**src/rtl/alt_vipitc131_is2vid_mode_sequencer_if.sv**
```systemverilog
// Bus bundle for the IS2Vid mode sequencer: bank writes, calc request, frame strobe, derived timing outputs.
// master drives writes/requests/frame_start; slave (the sequencer) drives status and active timing values.
// Widths follow NUM_MODES / WIDTH / LINE_WIDTH; mode index width is derived from NUM_MODES.
interface alt_vipitc131_is2vid_mode_sequencer_if #(
  parameter int NUM_MODES  = 4,
  parameter int WIDTH      = 16,
  parameter int LINE_WIDTH = 13
);
  localparam int MODE_W = $clog2(NUM_MODES);

  logic                  wr_en;
  logic [MODE_W-1:0]     wr_mode;
  logic [3:0]            wr_field;
  logic [WIDTH-1:0]      wr_data;
  logic                  calc_req;
  logic [MODE_W-1:0]     calc_mode;
  logic                  calc_ready;
  logic                  frame_start;
  logic                  mode_changed;
  logic                  calc_error;
  logic                  interlaced;
  logic [WIDTH-1:0]      h_total_minus_one;
  logic [WIDTH-1:0]      v_total_minus_one;
  logic [WIDTH-1:0]      h_sync_start;
  logic [WIDTH-1:0]      h_sync_end;
  logic [WIDTH-1:0]      ap_line_end;
  logic [WIDTH-1:0]      f1_v_start;
  logic [WIDTH-1:0]      f1_v_end;
  logic [WIDTH-1:0]      f2_v_start;
  logic [LINE_WIDTH-1:0] total_line_count_f0;

  modport master (
    output wr_en, wr_mode, wr_field, wr_data, calc_req, calc_mode, frame_start,
    input  calc_ready, mode_changed, calc_error, interlaced,
           h_total_minus_one, v_total_minus_one, h_sync_start, h_sync_end,
           ap_line_end, f1_v_start, f1_v_end, f2_v_start, total_line_count_f0
  );

  modport slave (
    input  wr_en, wr_mode, wr_field, wr_data, calc_req, calc_mode, frame_start,
    output calc_ready, mode_changed, calc_error, interlaced,
           h_total_minus_one, v_total_minus_one, h_sync_start, h_sync_end,
           ap_line_end, f1_v_start, f1_v_end, f2_v_start, total_line_count_f0
  );
endinterface

```
**src/rtl/alt_vipitc131_is2vid_mode_sequencer.sv**
```systemverilog
// Mode bank + 3-stage timing-value calculator with frame-boundary commit of a shadow set to the active outputs.
// Latency: request accepted at T, shadow valid in PENDING from T+4; active update one cycle after frame_start in PENDING.
// Backpressure: calc_ready is high only in IDLE; requests while busy are dropped. Optional range check: IS2VID_MODE_RANGE_CHECK_EN.
module alt_vipitc131_is2vid_mode_sequencer #(
  parameter int NUM_MODES  = 4,
  parameter int WIDTH      = 16,
  parameter int LINE_WIDTH = 13
) (
  input logic clk,
  input logic rst,
  alt_vipitc131_is2vid_mode_sequencer_if.slave bus
);
  localparam int MODE_W = $clog2(NUM_MODES);
  localparam int NF     = 12;  // WIDTH-wide fields; the interlaced flag is kept separately

  localparam int F_SAMPLE  = 0;
  localparam int F_LC0     = 1;
  localparam int F_LC1     = 2;
  localparam int F_HFP     = 3;
  localparam int F_HSYNC   = 4;
  localparam int F_HBLANK  = 5;
  localparam int F_VFP     = 6;
  localparam int F_VBLANK  = 7;
  localparam int F_V1FP    = 8;
  localparam int F_V1BLANK = 9;
  localparam int F_APLINE  = 10;
  localparam int F_V1RE    = 11;
  localparam int F_IL      = 12;

  typedef enum logic [2:0] {IDLE, S1, S2, S3, PENDING} state_t;

  typedef struct packed {
    logic                  il;
    logic [WIDTH-1:0]      h_total_minus_one;
    logic [WIDTH-1:0]      v_total_minus_one;
    logic [WIDTH-1:0]      h_sync_start;
    logic [WIDTH-1:0]      h_sync_end;
    logic [WIDTH-1:0]      ap_line_end;
    logic [WIDTH-1:0]      f1_v_start;
    logic [WIDTH-1:0]      f1_v_end;
    logic [WIDTH-1:0]      f2_v_start;
    logic [LINE_WIDTH-1:0] total_line_count_f0;
  } set_t;

  state_t state, state_nxt;

  logic [WIDTH-1:0] bank [NUM_MODES][NF];
  logic             bank_il [NUM_MODES];
  logic [WIDTH-1:0] snap [NF];
  logic             snap_il;

  logic [WIDTH-1:0]      v_active;
  logic [WIDTH-1:0]      f1_v_start_r;
  logic [WIDTH-1:0]      h_total_m1_r;
  logic [WIDTH-1:0]      h_sync_end_r;
  logic [WIDTH-1:0]      f2_v_start_r;
  logic [WIDTH-1:0]      f1_v_end_r;
  logic [LINE_WIDTH-1:0] tlc_r;
  logic [WIDTH-1:0]      v_total;

  set_t shadow, active;
  logic calc_ready_i, load_snap, load_shadow, commit, reject;
  logic mode_changed_r;

`ifdef IS2VID_MODE_RANGE_CHECK_EN
  logic v_carry;
  logic calc_error_r;
  assign {v_carry, v_total} = {1'b0, f2_v_start_r} + {1'b0, snap[F_VBLANK]};
  assign reject = (snap[F_SAMPLE] == '0) || v_carry;
`else
  assign v_total = f2_v_start_r + snap[F_VBLANK];
  assign reject  = 1'b0;
`endif

  // Mode bank: writes land in any state; the interlaced flag keeps only bit 0
  always_ff @(posedge clk or posedge rst) begin
    if (rst) begin
      for (int m = 0; m < NUM_MODES; m++) begin
        for (int f = 0; f < NF; f++) bank[m][f] <= '0;
        bank_il[m] <= 1'b0;
      end
    end else if (bus.wr_en) begin
      if (bus.wr_field < 4'(NF)) bank[bus.wr_mode][bus.wr_field] <= bus.wr_data;
      else if (bus.wr_field == 4'(F_IL)) bank_il[bus.wr_mode] <= bus.wr_data[0];
    end
  end

  // FSM state register
  always_ff @(posedge clk or posedge rst) begin
    if (rst) state <= IDLE;
    else     state <= state_nxt;
  end

  // FSM next-state: fixed S1..S3 walk, then hold in PENDING until a frame boundary
  always_comb begin
    state_nxt = state;
    case (state)
      IDLE:    if (bus.calc_req) state_nxt = S1;
      S1:      state_nxt = S2;
      S2:      state_nxt = S3;
      S3:      state_nxt = reject ? IDLE : PENDING;
      PENDING: if (bus.frame_start) state_nxt = IDLE;
      default: state_nxt = IDLE;
    endcase
  end

  // FSM outputs: handshake and datapath load strobes
  always_comb begin
    calc_ready_i = (state == IDLE);
    load_snap    = (state == IDLE) && bus.calc_req;
    load_shadow  = (state == S3) && !reject;
    commit       = (state == PENDING) && bus.frame_start;
  end

  // Snapshot on acceptance, then the three arithmetic stages work only from the snapshot
  always_ff @(posedge clk or posedge rst) begin
    if (rst) begin
      for (int f = 0; f < NF; f++) snap[f] <= '0;
      snap_il      <= 1'b0;
      v_active     <= '0;
      f1_v_start_r <= '0;
      h_total_m1_r <= '0;
      h_sync_end_r <= '0;
      f2_v_start_r <= '0;
      f1_v_end_r   <= '0;
      tlc_r        <= '0;
    end else begin
      if (load_snap) begin
        for (int f = 0; f < NF; f++) snap[f] <= bank[bus.calc_mode][f];
        snap_il <= bank_il[bus.calc_mode];
      end
      if (state == S1) begin
        v_active     <= snap[F_LC0] + (snap_il ? snap[F_LC1] : '0);
        f1_v_start_r <= snap[F_V1RE] - snap[F_APLINE];
        h_total_m1_r <= snap[F_SAMPLE] + snap[F_HBLANK] - WIDTH'(1);
        h_sync_end_r <= snap[F_HFP] + snap[F_HSYNC];
      end
      if (state == S2) begin
        f2_v_start_r <= v_active + (snap_il ? snap[F_V1BLANK] : '0);
        f1_v_end_r   <= f1_v_start_r + snap[F_V1BLANK];
        tlc_r        <= LINE_WIDTH'(snap[F_LC0] + snap[F_VBLANK] - snap[F_VFP]
                                    + snap[F_V1FP] - WIDTH'(1));
      end
    end
  end

  // Shadow set loaded in S3; copied to the active set only on a frame boundary in PENDING
  always_ff @(posedge clk or posedge rst) begin
    if (rst) begin
      shadow         <= '0;
      active         <= '0;
      mode_changed_r <= 1'b0;
    end else begin
      mode_changed_r <= commit;
      if (load_shadow) begin
        shadow.il                  <= snap_il;
        shadow.h_total_minus_one   <= h_total_m1_r;
        shadow.v_total_minus_one   <= v_total - WIDTH'(1);
        shadow.h_sync_start        <= snap[F_HFP];
        shadow.h_sync_end          <= h_sync_end_r;
        shadow.ap_line_end         <= v_total - snap[F_APLINE];
        shadow.f1_v_start          <= f1_v_start_r;
        shadow.f1_v_end            <= f1_v_end_r;
        shadow.f2_v_start          <= f2_v_start_r;
        shadow.total_line_count_f0 <= tlc_r;
      end
      if (commit) active <= shadow;
    end
  end

`ifdef IS2VID_MODE_RANGE_CHECK_EN
  // Sticky error: set by a rejected mode, cleared by the next accepted request
  always_ff @(posedge clk or posedge rst) begin
    if (rst)                           calc_error_r <= 1'b0;
    else if (load_snap)                calc_error_r <= 1'b0;
    else if ((state == S3) && reject)  calc_error_r <= 1'b1;
  end
  assign bus.calc_error = calc_error_r;
`else
  assign bus.calc_error = 1'b0;
`endif

  assign bus.calc_ready          = calc_ready_i;
  assign bus.mode_changed        = mode_changed_r;
  assign bus.interlaced          = active.il;
  assign bus.h_total_minus_one   = active.h_total_minus_one;
  assign bus.v_total_minus_one   = active.v_total_minus_one;
  assign bus.h_sync_start        = active.h_sync_start;
  assign bus.h_sync_end          = active.h_sync_end;
  assign bus.ap_line_end         = active.ap_line_end;
  assign bus.f1_v_start          = active.f1_v_start;
  assign bus.f1_v_end            = active.f1_v_end;
  assign bus.f2_v_start          = active.f2_v_start;
  assign bus.total_line_count_f0 = active.total_line_count_f0;
endmodule

```
**src/flat_wrapper.sv**
```systemverilog
// flat-port wrapper written by rule: the top's interface ports become plain ports
module alt_vipitc131_is2vid_mode_sequencer_flat 
#(
  parameter int NUM_MODES  = 4,
  parameter int WIDTH      = 16,
  parameter int LINE_WIDTH = 13
)
  (clk, rst, bus_wr_en, bus_wr_mode, bus_wr_field, bus_wr_data, bus_calc_req, bus_calc_mode, bus_frame_start, bus_calc_ready, bus_mode_changed, bus_calc_error, bus_interlaced, bus_h_total_minus_one, bus_v_total_minus_one, bus_h_sync_start, bus_h_sync_end, bus_ap_line_end, bus_f1_v_start, bus_f1_v_end, bus_f2_v_start, bus_total_line_count_f0);
  alt_vipitc131_is2vid_mode_sequencer_if #(.NUM_MODES(NUM_MODES), .WIDTH(WIDTH), .LINE_WIDTH(LINE_WIDTH)) bus_i ();
  input logic clk;
  input logic rst;
  input wire logic [$bits(bus_i.wr_en)-1:0] bus_wr_en;
  input wire logic [$bits(bus_i.wr_mode)-1:0] bus_wr_mode;
  input wire logic [$bits(bus_i.wr_field)-1:0] bus_wr_field;
  input wire logic [$bits(bus_i.wr_data)-1:0] bus_wr_data;
  input wire logic [$bits(bus_i.calc_req)-1:0] bus_calc_req;
  input wire logic [$bits(bus_i.calc_mode)-1:0] bus_calc_mode;
  input wire logic [$bits(bus_i.frame_start)-1:0] bus_frame_start;
  output wire logic [$bits(bus_i.calc_ready)-1:0] bus_calc_ready;
  output wire logic [$bits(bus_i.mode_changed)-1:0] bus_mode_changed;
  output wire logic [$bits(bus_i.calc_error)-1:0] bus_calc_error;
  output wire logic [$bits(bus_i.interlaced)-1:0] bus_interlaced;
  output wire logic [$bits(bus_i.h_total_minus_one)-1:0] bus_h_total_minus_one;
  output wire logic [$bits(bus_i.v_total_minus_one)-1:0] bus_v_total_minus_one;
  output wire logic [$bits(bus_i.h_sync_start)-1:0] bus_h_sync_start;
  output wire logic [$bits(bus_i.h_sync_end)-1:0] bus_h_sync_end;
  output wire logic [$bits(bus_i.ap_line_end)-1:0] bus_ap_line_end;
  output wire logic [$bits(bus_i.f1_v_start)-1:0] bus_f1_v_start;
  output wire logic [$bits(bus_i.f1_v_end)-1:0] bus_f1_v_end;
  output wire logic [$bits(bus_i.f2_v_start)-1:0] bus_f2_v_start;
  output wire logic [$bits(bus_i.total_line_count_f0)-1:0] bus_total_line_count_f0;
  assign bus_i.wr_en = bus_wr_en;
  assign bus_i.wr_mode = bus_wr_mode;
  assign bus_i.wr_field = bus_wr_field;
  assign bus_i.wr_data = bus_wr_data;
  assign bus_i.calc_req = bus_calc_req;
  assign bus_i.calc_mode = bus_calc_mode;
  assign bus_i.frame_start = bus_frame_start;
  assign bus_calc_ready = bus_i.calc_ready;
  assign bus_mode_changed = bus_i.mode_changed;
  assign bus_calc_error = bus_i.calc_error;
  assign bus_interlaced = bus_i.interlaced;
  assign bus_h_total_minus_one = bus_i.h_total_minus_one;
  assign bus_v_total_minus_one = bus_i.v_total_minus_one;
  assign bus_h_sync_start = bus_i.h_sync_start;
  assign bus_h_sync_end = bus_i.h_sync_end;
  assign bus_ap_line_end = bus_i.ap_line_end;
  assign bus_f1_v_start = bus_i.f1_v_start;
  assign bus_f1_v_end = bus_i.f1_v_end;
  assign bus_f2_v_start = bus_i.f2_v_start;
  assign bus_total_line_count_f0 = bus_i.total_line_count_f0;
  alt_vipitc131_is2vid_mode_sequencer #(.NUM_MODES(NUM_MODES), .WIDTH(WIDTH), .LINE_WIDTH(LINE_WIDTH)) u_core (.clk(clk), .rst(rst), .bus(bus_i));
endmodule
```
**config.mk**
```make
export PLATFORM = ihp-sg13g2
export DESIGN_NAME = alt_vipitc131_is2vid_mode_sequencer_flat
export DESIGN_NICKNAME = d
export VERILOG_FILES = /design/src/rtl/alt_vipitc131_is2vid_mode_sequencer_if.sv /design/src/rtl/alt_vipitc131_is2vid_mode_sequencer.sv /design/src/flat_wrapper.sv
export SDC_FILE = /design/constraint.sdc
export NUM_CORES = 2
export LEC_CHECK = 0
export ABC_AREA = 1
export BUFFER_PORTS_ARGS = -buffer_cell sg13g2_buf_2
export CAP_MARGIN = 10
export CORE_MARGIN = 20
export CORE_UTILIZATION = 35
export DETAILED_ROUTE_END_ITERATION = 16
export SYNTH_ARGS = -nofsm -noshare
export SYNTH_HDL_FRONTEND = slang
export SYNTH_SLANG_ARGS = --single-unit
```
**constraint.sdc**
```tcl
create_clock -name clk -period 60.9 [get_ports clk]
set_clock_uncertainty 0.05 [all_clocks]
set_input_delay 9.135 -clock clk [delete_from_list [all_inputs] [get_ports clk]]
set_output_delay 9.135 -clock clk [all_outputs]
set_load 0.02 [all_outputs]
```
**ihp-sg13g2_excerpts/config.mk**
```make
# Excerpt of ihp-sg13g2/config.mk
# The design's config.mk overrides what is set with ?=.
export DONT_USE_CELLS += \
sg13g2_lgcp_1 \
sg13g2_sighold \
sg13g2_slgcp_1 \
sg13g2_dfrbp_2
export IO_PLACER_V ?= Metal2
export IO_PLACER_H ?= Metal3
export CORE_MARGIN ?= 17.5
export PLACE_DENSITY ?= 0.65
export MIN_ROUTING_LAYER    ?= Metal2
export MAX_ROUTING_LAYER    ?= Metal5
```
**ihp-sg13g2_excerpts/tech.lef**
```lef
# Excerpt of ihp-sg13g2/lef/sg13g2_tech.lef
LAYER Metal2
  TYPE ROUTING ;
  DIRECTION VERTICAL ;
  PITCH 0.48 ;
  WIDTH 0.20 ;
END Metal2
LAYER Metal3
  TYPE ROUTING ;
  DIRECTION HORIZONTAL ;
  PITCH 0.42 ;
  WIDTH 0.20 ;
END Metal3
LAYER Metal4
  TYPE ROUTING ;
  DIRECTION VERTICAL ;
  PITCH 0.48 ;
  WIDTH 0.20 ;
END Metal4
LAYER Metal5
  TYPE ROUTING ;
  DIRECTION HORIZONTAL ;
  PITCH 0.42 ;
  WIDTH 0.20 ;
END Metal5
# Excerpt of ihp-sg13g2/lef/sg13g2_stdcell.lef
SITE CoreSite
  CLASS CORE ;
  SIZE 0.48 BY 3.78 ;
END CoreSite
```
**ihp-sg13g2_excerpts/setRC.tcl**
```tcl
# Excerpt of ihp-sg13g2/setRC.tcl
# kohm/um and pF/um, for estimates until the routed wires are extracted.
set_layer_rc -layer Metal2 -resistance 2.53519E-03 -capacitance 1.69121E-04
set_layer_rc -layer Metal3 -resistance 1.54329E-03 -capacitance 1.82832E-04
set_layer_rc -layer Metal4 -resistance 6.31424E-04 -capacitance 1.66454E-04
set_layer_rc -layer Metal5 -resistance 6.84051E-04 -capacitance 8.57431E-05
set_wire_rc -signal -resistance 2.07259E-03 -capacitance 1.73072E-04
set_wire_rc -clock -resistance 2.48603E-03 -capacitance 1.44812E-04
```
**ihp-sg13g2_excerpts/cells.lib**
```liberty
/* An excerpt, not the whole library; the values are those that the flow read. It holds, for a
   selection of cell families, the type with the most instances after synthesis. It also covers part
   of the worst setup path after synthesis. Some of that path's arcs have their delay table, in
   full. Everything else is left out. */
/* ihp-sg13g2/lib/sg13g2_stdcell_typ_1p20V_25C.lib */
library (sg13g2_stdcell_typ_1p20V_25C) {
  delay_model : table_lookup;
  capacitive_load_unit (1,pf);
  leakage_power_unit : "1pW";
  time_unit : "1ns";
  voltage_unit : "1V";
  nom_temperature : 25;
  nom_voltage : 1.2;
  operating_conditions (sg13g2_stdcell_typ_1p20V_25C) {
    process : 1;
    temperature : 25;
    voltage : 1.2;
  }
  lu_table_template (TIMING_DELAY_7x7ds1) {
    variable_1 : input_net_transition;
    variable_2 : total_output_net_capacitance;
  }
  cell (sg13g2_buf_1) {
    area : 7.2576;
    cell_leakage_power : 110.317;
    pin (X) {
      direction : "output";
      function : "A";
      timing () {
        related_pin : "A";
        timing_sense : positive_unate;
        timing_type : combinational;
        cell_fall (TIMING_DELAY_7x7ds1) {
          index_1 ("0.0186, 0.0966, 0.174, 0.3294, 0.6408, 1.263, 2.5074");
          index_2 ("0.001, 0.0234, 0.039, 0.0648, 0.108, 0.18, 0.3");
          values ( \
            "0.0526983, 0.107891, 0.142774, 0.200168, 0.296146, 0.455843, 0.722237", \
            "0.0854813, 0.142136, 0.177085, 0.234525, 0.330515, 0.491617, 0.756459", \
            "0.105421, 0.163464, 0.198522, 0.256115, 0.352066, 0.511884, 0.778005", \
            "0.132725, 0.194589, 0.229552, 0.287209, 0.383192, 0.54323, 0.809102", \
            "0.16867, 0.237272, 0.27227, 0.32979, 0.425438, 0.585066, 0.851331", \
            "0.212305, 0.292907, 0.329177, 0.387075, 0.482603, 0.641712, 0.908017", \
            "0.262584, 0.362418, 0.402889, 0.463657, 0.559591, 0.719389, 0.985341" \
          );
        }
      }
    }
    pin (A) {
      direction : "input";
      capacitance : 0.00226339;
      rise_capacitance : 0.00229273;
      fall_capacitance : 0.00223405;
    }
  }
  cell (sg13g2_dfrbpq_1) {
    area : 48.9888;
    cell_leakage_power : 510.516;
    pin (Q) {
      direction : "output";
      function : "IQ";
    }
    pin (CLK) {
      direction : "input";
      capacitance : 0.00276968;
      rise_capacitance : 0.00296935;
      fall_capacitance : 0.00253673;
    }
    pin (D) {
      direction : "input";
      capacitance : 0.00141962;
      rise_capacitance : 0.00140953;
      fall_capacitance : 0.00142972;
    }
    pin (RESET_B) {
      direction : "input";
      capacitance : 0.00508666;
      rise_capacitance : 0.00509659;
      fall_capacitance : 0.00507838;
    }
    ff (IQ,IQN) {
      clear : "RESET_B'";
      clocked_on : "CLK";
      next_state : "D";
    }
  }
  cell (sg13g2_inv_1) {
    area : 5.4432;
    cell_leakage_power : 63.0032;
    pin (Y) {
      direction : "output";
      function : "!(A)";
      timing () {
        related_pin : "A";
        timing_sense : negative_unate;
        timing_type : combinational;
        cell_rise (TIMING_DELAY_7x7ds1) {
          index_1 ("0.0186, 0.0966, 0.174, 0.3294, 0.6408, 1.263, 2.5074");
          index_2 ("0.001, 0.0234, 0.039, 0.0648, 0.108, 0.18, 0.3");
          values ( \
            "0.0205647, 0.0848969, 0.128137, 0.199515, 0.318905, 0.518173, 0.849492", \
            "0.0398334, 0.127379, 0.172342, 0.243951, 0.363448, 0.563548, 0.894211", \
            "0.0494593, 0.16103, 0.211237, 0.285953, 0.405855, 0.604919, 0.93662", \
            "0.06145, 0.213087, 0.276414, 0.363301, 0.491278, 0.693125, 1.02497", \
            "0.0755205, 0.288689, 0.374069, 0.487653, 0.64212, 0.86334, 1.20383", \
            "0.0904964, 0.386189, 0.508826, 0.663145, 0.869187, 1.1435, 1.52963", \
            "0.103076, 0.507299, 0.680755, 0.904929, 1.19043, 1.56201, 2.05537" \
          );
        }
      }
    }
    pin (A) {
      direction : "input";
      capacitance : 0.00286745;
      rise_capacitance : 0.0029192;
      fall_capacitance : 0.00281571;
    }
  }
  cell (sg13g2_nand2_1) {
    area : 7.2576;
    cell_leakage_power : 81.2456;
    pin (Y) {
      direction : "output";
      function : "!(A*B)";
    }
    pin (A) {
      direction : "input";
      capacitance : 0.00288593;
      rise_capacitance : 0.00292764;
      fall_capacitance : 0.00284422;
    }
    pin (B) {
      direction : "input";
      capacitance : 0.00297812;
      rise_capacitance : 0.00309603;
      fall_capacitance : 0.0028602;
    }
  }
  cell (sg13g2_o21ai_1) {
    area : 9.072;
    cell_leakage_power : 126.64;
    pin (Y) {
      direction : "output";
      function : "!((A1+A2)*B1)";
      timing () {
        related_pin : "A2";
        timing_sense : negative_unate;
        timing_type : combinational;
        cell_rise (TIMING_DELAY_7x7ds1) {
          index_1 ("0.0186, 0.0966, 0.174, 0.3294, 0.6408, 1.263, 2.5074");
          index_2 ("0.001, 0.0234, 0.039, 0.0648, 0.108, 0.18, 0.3");
          values ( \
            "0.0584838, 0.216364, 0.323736, 0.501108, 0.797254, 1.29094, 2.11355", \
            "0.0878974, 0.251992, 0.359716, 0.537206, 0.834034, 1.32767, 2.1505", \
            "0.108542, 0.286795, 0.394957, 0.572486, 0.869307, 1.3633, 2.186", \
            "0.138326, 0.351492, 0.466028, 0.646014, 0.942668, 1.43697, 2.25916", \
            "0.182284, 0.454787, 0.590403, 0.787454, 1.09313, 1.58775, 2.4096", \
            "0.246029, 0.602823, 0.773941, 1.01491, 1.36082, 1.8818, 2.7062", \
            "0.341258, 0.812032, 1.03885, 1.34698, 1.78162, 2.39048, 3.28783" \
          );
        }
      }
    }
    pin (A1) {
      direction : "input";
      capacitance : 0.00337155;
      rise_capacitance : 0.00346418;
      fall_capacitance : 0.00327892;
    }
    pin (A2) {
      direction : "input";
      capacitance : 0.0033406;
      rise_capacitance : 0.00352754;
      fall_capacitance : 0.00315366;
    }
    pin (B1) {
      direction : "input";
      capacitance : 0.00320963;
      rise_capacitance : 0.00329962;
      fall_capacitance : 0.00311964;
    }
  }
}
```
-- Use of the excerpt's cells after synthesis
- cells by type (cell ; count ; total area (um^2)):
    o21ai_1 ; 1614 ; 14642.2
    dfrbpq_1 ; 1332 ; 65253.1
    nand2_1 ; 1331 ; 9659.9
    inv_1 ; 569 ; 3097.2
    buf_1 ; 548 ; 3977.2
    other types (28) ; 1601 ; 16234.8
    total ; 6995 ; 112864.3

-- Cell delays on the worst setup path before layout
No wires, ideal clock.
- path type: in2reg
- arrival at the input port: 9.1350 ns
- arc by arc (cell ; arc ; edges ; input transition (ns) ; load (pF) ; cell delay (ns) ; arrival at the output (ns)):
    inv_1 ; A to Y ; fall to rise ; 0.0000 ; 0.0093 ; 0.0378 ; 9.1728
    o21ai_1 ; A1 to Y ; rise to fall ; 0.0421 ; 0.0022 ; 0.0598 ; 9.2326
    buf_1 ; A to X ; fall to fall ; 0.0362 ; 0.0113 ; 0.0856 ; 9.3182
    nor3_1 ; C to Y ; fall to rise ; 0.0448 ; 0.0082 ; 0.1279 ; 9.4461
    buf_1 ; A to X ; rise to rise ; 0.1424 ; 0.0293 ; 0.1784 ; 9.6245
    nand2_1 ; A to Y ; rise to fall ; 0.1280 ; 0.0022 ; 0.0649 ; 9.6894
    buf_1 ; A to X ; fall to fall ; 0.0471 ; 0.0124 ; 0.0930 ; 9.7824
    buf_1 ; A to X ; fall to fall ; 0.0482 ; 0.0315 ; 0.1391 ; 9.9215
    o21ai_1 ; A2 to Y ; fall to rise ; 0.1042 ; 0.0014 ; 0.0930 ; 10.0144
- arrival time: 10.0144 ns
- data required time: 60.7199 ns
- path slack: 50.7054 ns

==> results_dict.tcl <==
set metrics [dict create \
    layout_common_cells "o21ai_1, dfrbpq_1, nand2_1" \
    grt_pass1_vias 50000 \
    drv_fanout 1 \
    path_clk_slew_ns 0.02 \
    hold_buffers 0 \
    avgSynthCellArea_um2 16.1 \
    finalSetupViolations 0 \
    fin_crit_ns 12.08 \
    synth_compound_area_share_pct 16.8 \
    wire_per_inst_um 30.3 \
    synth_seq_cells 1332 \
    overflow 0 \
    max_cap_viol_count 0 \
    port_buffers 172 \
    grt_use_metal2_pct 18.1 \
    required_ns 61.15 \
    syn-num-nets 7024 \
    finalCritPeriodShare_pct 19.8 \
    cp-end-kind "flop" \
    yosys.area_share.xor_xnor_pct 2.60 \
    p_leak_nw 12800 \
    synth-simple-area-share_pct 14.2 \
    drive_gt1_share_pct 6.03 \
    vias 49200 \
    clockBufferDepth 4 \
    power_density_nw_per_um2 25.0 \
    hold_end "u_core.bank[369]" \
    ys_warn_count 1 \
    r2r_cells 17 \
    grt_max_degree 17 \
    first_pass_iters 5 \
    netlist_area_um2 113000 \
    die_y_um 608 \
    metal2_length_mm 115 \
    clock-sinks 1332 \
    crit_type "input pin to flop" \
    drtIter0Drc 2302 \
    clk_latency_ns 0.44 \
    routed_wl_mm 233 \
    ys_seq_area_share_pct 57.8 \
    std_cell_rows 149 \
    synth_comb_area_leader "compound AO/OA/AOI/OAI gates" \
    dpl_cell_area_um2 116000 \
    use_metal4_pct 0.239 \
    grt_pass1_wl_mm 354 \
    numCtsBuffers 216 \
    ir_drop_v 0.00168 \
    wl_metal3_mm 111 \
    diodes 0 \
    power_w 0.00316 \
    metal4_length_mm 6.65 \
    area_growth_pct 12.0 \
    slew_viol_final 0 \
    grt_setup_unrepaired "no" \
    worstHoldStart "u_core.bank[369]" \
    worstMarginPinSlew_ns 0.696 \
    nNetsFinal 7714 \
    cts_root_buf "buf_16" \
    gp_congestion 0.487 \
    viasPerCell 6.40 \
    fin_util_pct 39.6 \
    remaining_drc_errors 0 \
    synth_cell_types 33 \
    holdWs_ns 0.235 \
    htreeDepth 5 \
    metal3_usage_pct 13.8 \
    rrSetupSlack_ns 57.29 \
    r2r_end "u_core.snap[138]" \
    arrival_ns 12.33 \
    antenna_found_initial 3 \
    grt-busiest-layer "Metal2" \
    hold_class "flop to flop" \
    dp_hpwl_mm 181 \
    final_common_cell "o21ai_1" \
    cts_resized 0 \
    core_um2 320000 \
    whs_path_depth 2 \
    die_w_um 608 \
    die-area_um2 370000 \
    finalSetupTns_ns 0 \
    outcome "finished with violations" \
    ant_nets 0 \
    worstReg2RegStart "u_core.state[0]" \
    tritoncts "done" \
    synthMuxAreaShare_pct 1.88 \
    final_area_um2 126000 \
    crit_path_max_fanout 8 \
    worst_setup_path_start_kind "input pin" \
    final-hold-violation-count 0 \
    ys.flop_type "dfrbpq_1" \
    boundaryPins 174 \
    grt_usage_pct 7.94 \
    initial_core_util_pct 35.3 \
    postSynthCellCount 6995 \
    n_tap_cell 0 \
    violations "max-fanout violations" \
    cts_setup_buffers 0 \
    fmax_ghz 0.0828 \
    max-slew-margin-rel_pct 72.3 \
    fillers 19500 \
]
[synth_stat cells (all sizes together), types with 3 or more instances]
cell,instances,area (um^2)
o21ai,1614,14600
nand2,1377,10200
dfrbpq,1332,65300
inv,576,3150
buf,573,4460
nor2,512,3750
a21oi,450,4090
xnor2,145,2100
mux2,117,2120
nand3,104,943
xor2,57,827
nand2b,37,352
nor3,34,316
nor2b,30,272
a22oi,12,130
nand3b,10,127
and2,4,36.3
a21o,3,38.1
and3,3,38.1
or2,3,27.2
[worst max-delay path: stages]
cell and delay (ns):
buf_2 0.06, inv_1 0.05, nor3_1 0.55, buf_1 0.26, buf_1 0.24, buf_1 0.25, buf_1 0.20, buf_1 0.19
buf_1 0.18, buf_1 0.15, buf_1 0.18, buf_1 0.19, buf_1 0.15, buf_1 0.17, buf_1 0.19, nand2_1 0.09
o21ai_1 0.05
[through the flow]
| stage | worst slack [ns] | instances |
|---|---|---|
| 2_1_floorplan | 29.23 | 6995 |
| 3_3_place_gp | 48.44 | 7467 |
| 3_5_place_dp | 48.40 | 7467 |
| 4_1_cts | 48.96 | 7691 |
| 5_1_grt | 48.68 | 7691 |
| 6_report | 48.82 | 7691 |
[layout make-up]
| type | instances | area, um^2 | share of cell area [%] |
|---|---|---|---|
| tie | 1 | 7.26 | 0.00574 |
| timing repair buffer | 1045 | 7900 | 6.25 |
| clock inverter | 1 | 10.9 | 0.00861 |
| multi-input combinational | 4513 | 40000 | 31.6 |
| inverter | 576 | 3150 | 2.49 |
| clock buffer | 223 | 10100 | 8.00 |
| sequential | 1332 | 65300 | 51.6 |
[report_power, final]
group,switching (W),internal [W]
clock,0.000266,0.000533
sequential,0.0000964,0.00150
combinational,0.000468,0.000283
[worst max path at each step]
stage | start | end | cells after the start
finish | bus_calc_req | u_core.snap[138] | 17
global route | bus_calc_req | u_core.snap[137] | 17
CTS | bus_calc_req | u_core.snap[135] | 17
detailed placement | bus_calc_req | u_core.snap[138] | 17
global placement | bus_calc_req | u_core.snap[135] | 17
floorplan | rst | u_core.bank[0] | 1
[kinds of logic after synthesis]
group,count (synthesis)
mux,117
simple gates,2114
other cells,1
buf+inv,1149
xor+xnor,202
compound gates,2080
flops,1332
[layer usage]
layer | up-vias | part of all wire (%)
Metal4 | 27 | 2.8
Metal3 | 839 | 48
Metal1 | 25300 | -
Metal5 | - | 0.12
Metal2 | 23100 | 49
[sequential cells by signal (all words and copies together), names as in the netlist, 3 cells and up]
name,count
u_core.bank,744
u_core.snap,186
u_core.shadow,142
u_core.bus.ap_line_end,16
u_core.bus.f1_v_end,16
u_core.bus.f1_v_start,16
u_core.bus.f2_v_start,16
u_core.bus.h_sync_end,16
u_core.bus.h_sync_start,16
u_core.bus.h_total_minus_one,16
u_core.bus.v_total_minus_one,16
u_core.f1_v_end_r,16
u_core.f1_v_start_r,16
u_core.f2_v_start_r,16
u_core.h_sync_end_r,16
u_core.h_total_m1_r,16
u_core.v_active,16
u_core.bus.total_line_count_f0,13
u_core.tlc_r,13
u_core.bank_il,4
u_core.state,3
Power figures use the tool's default switching activity.
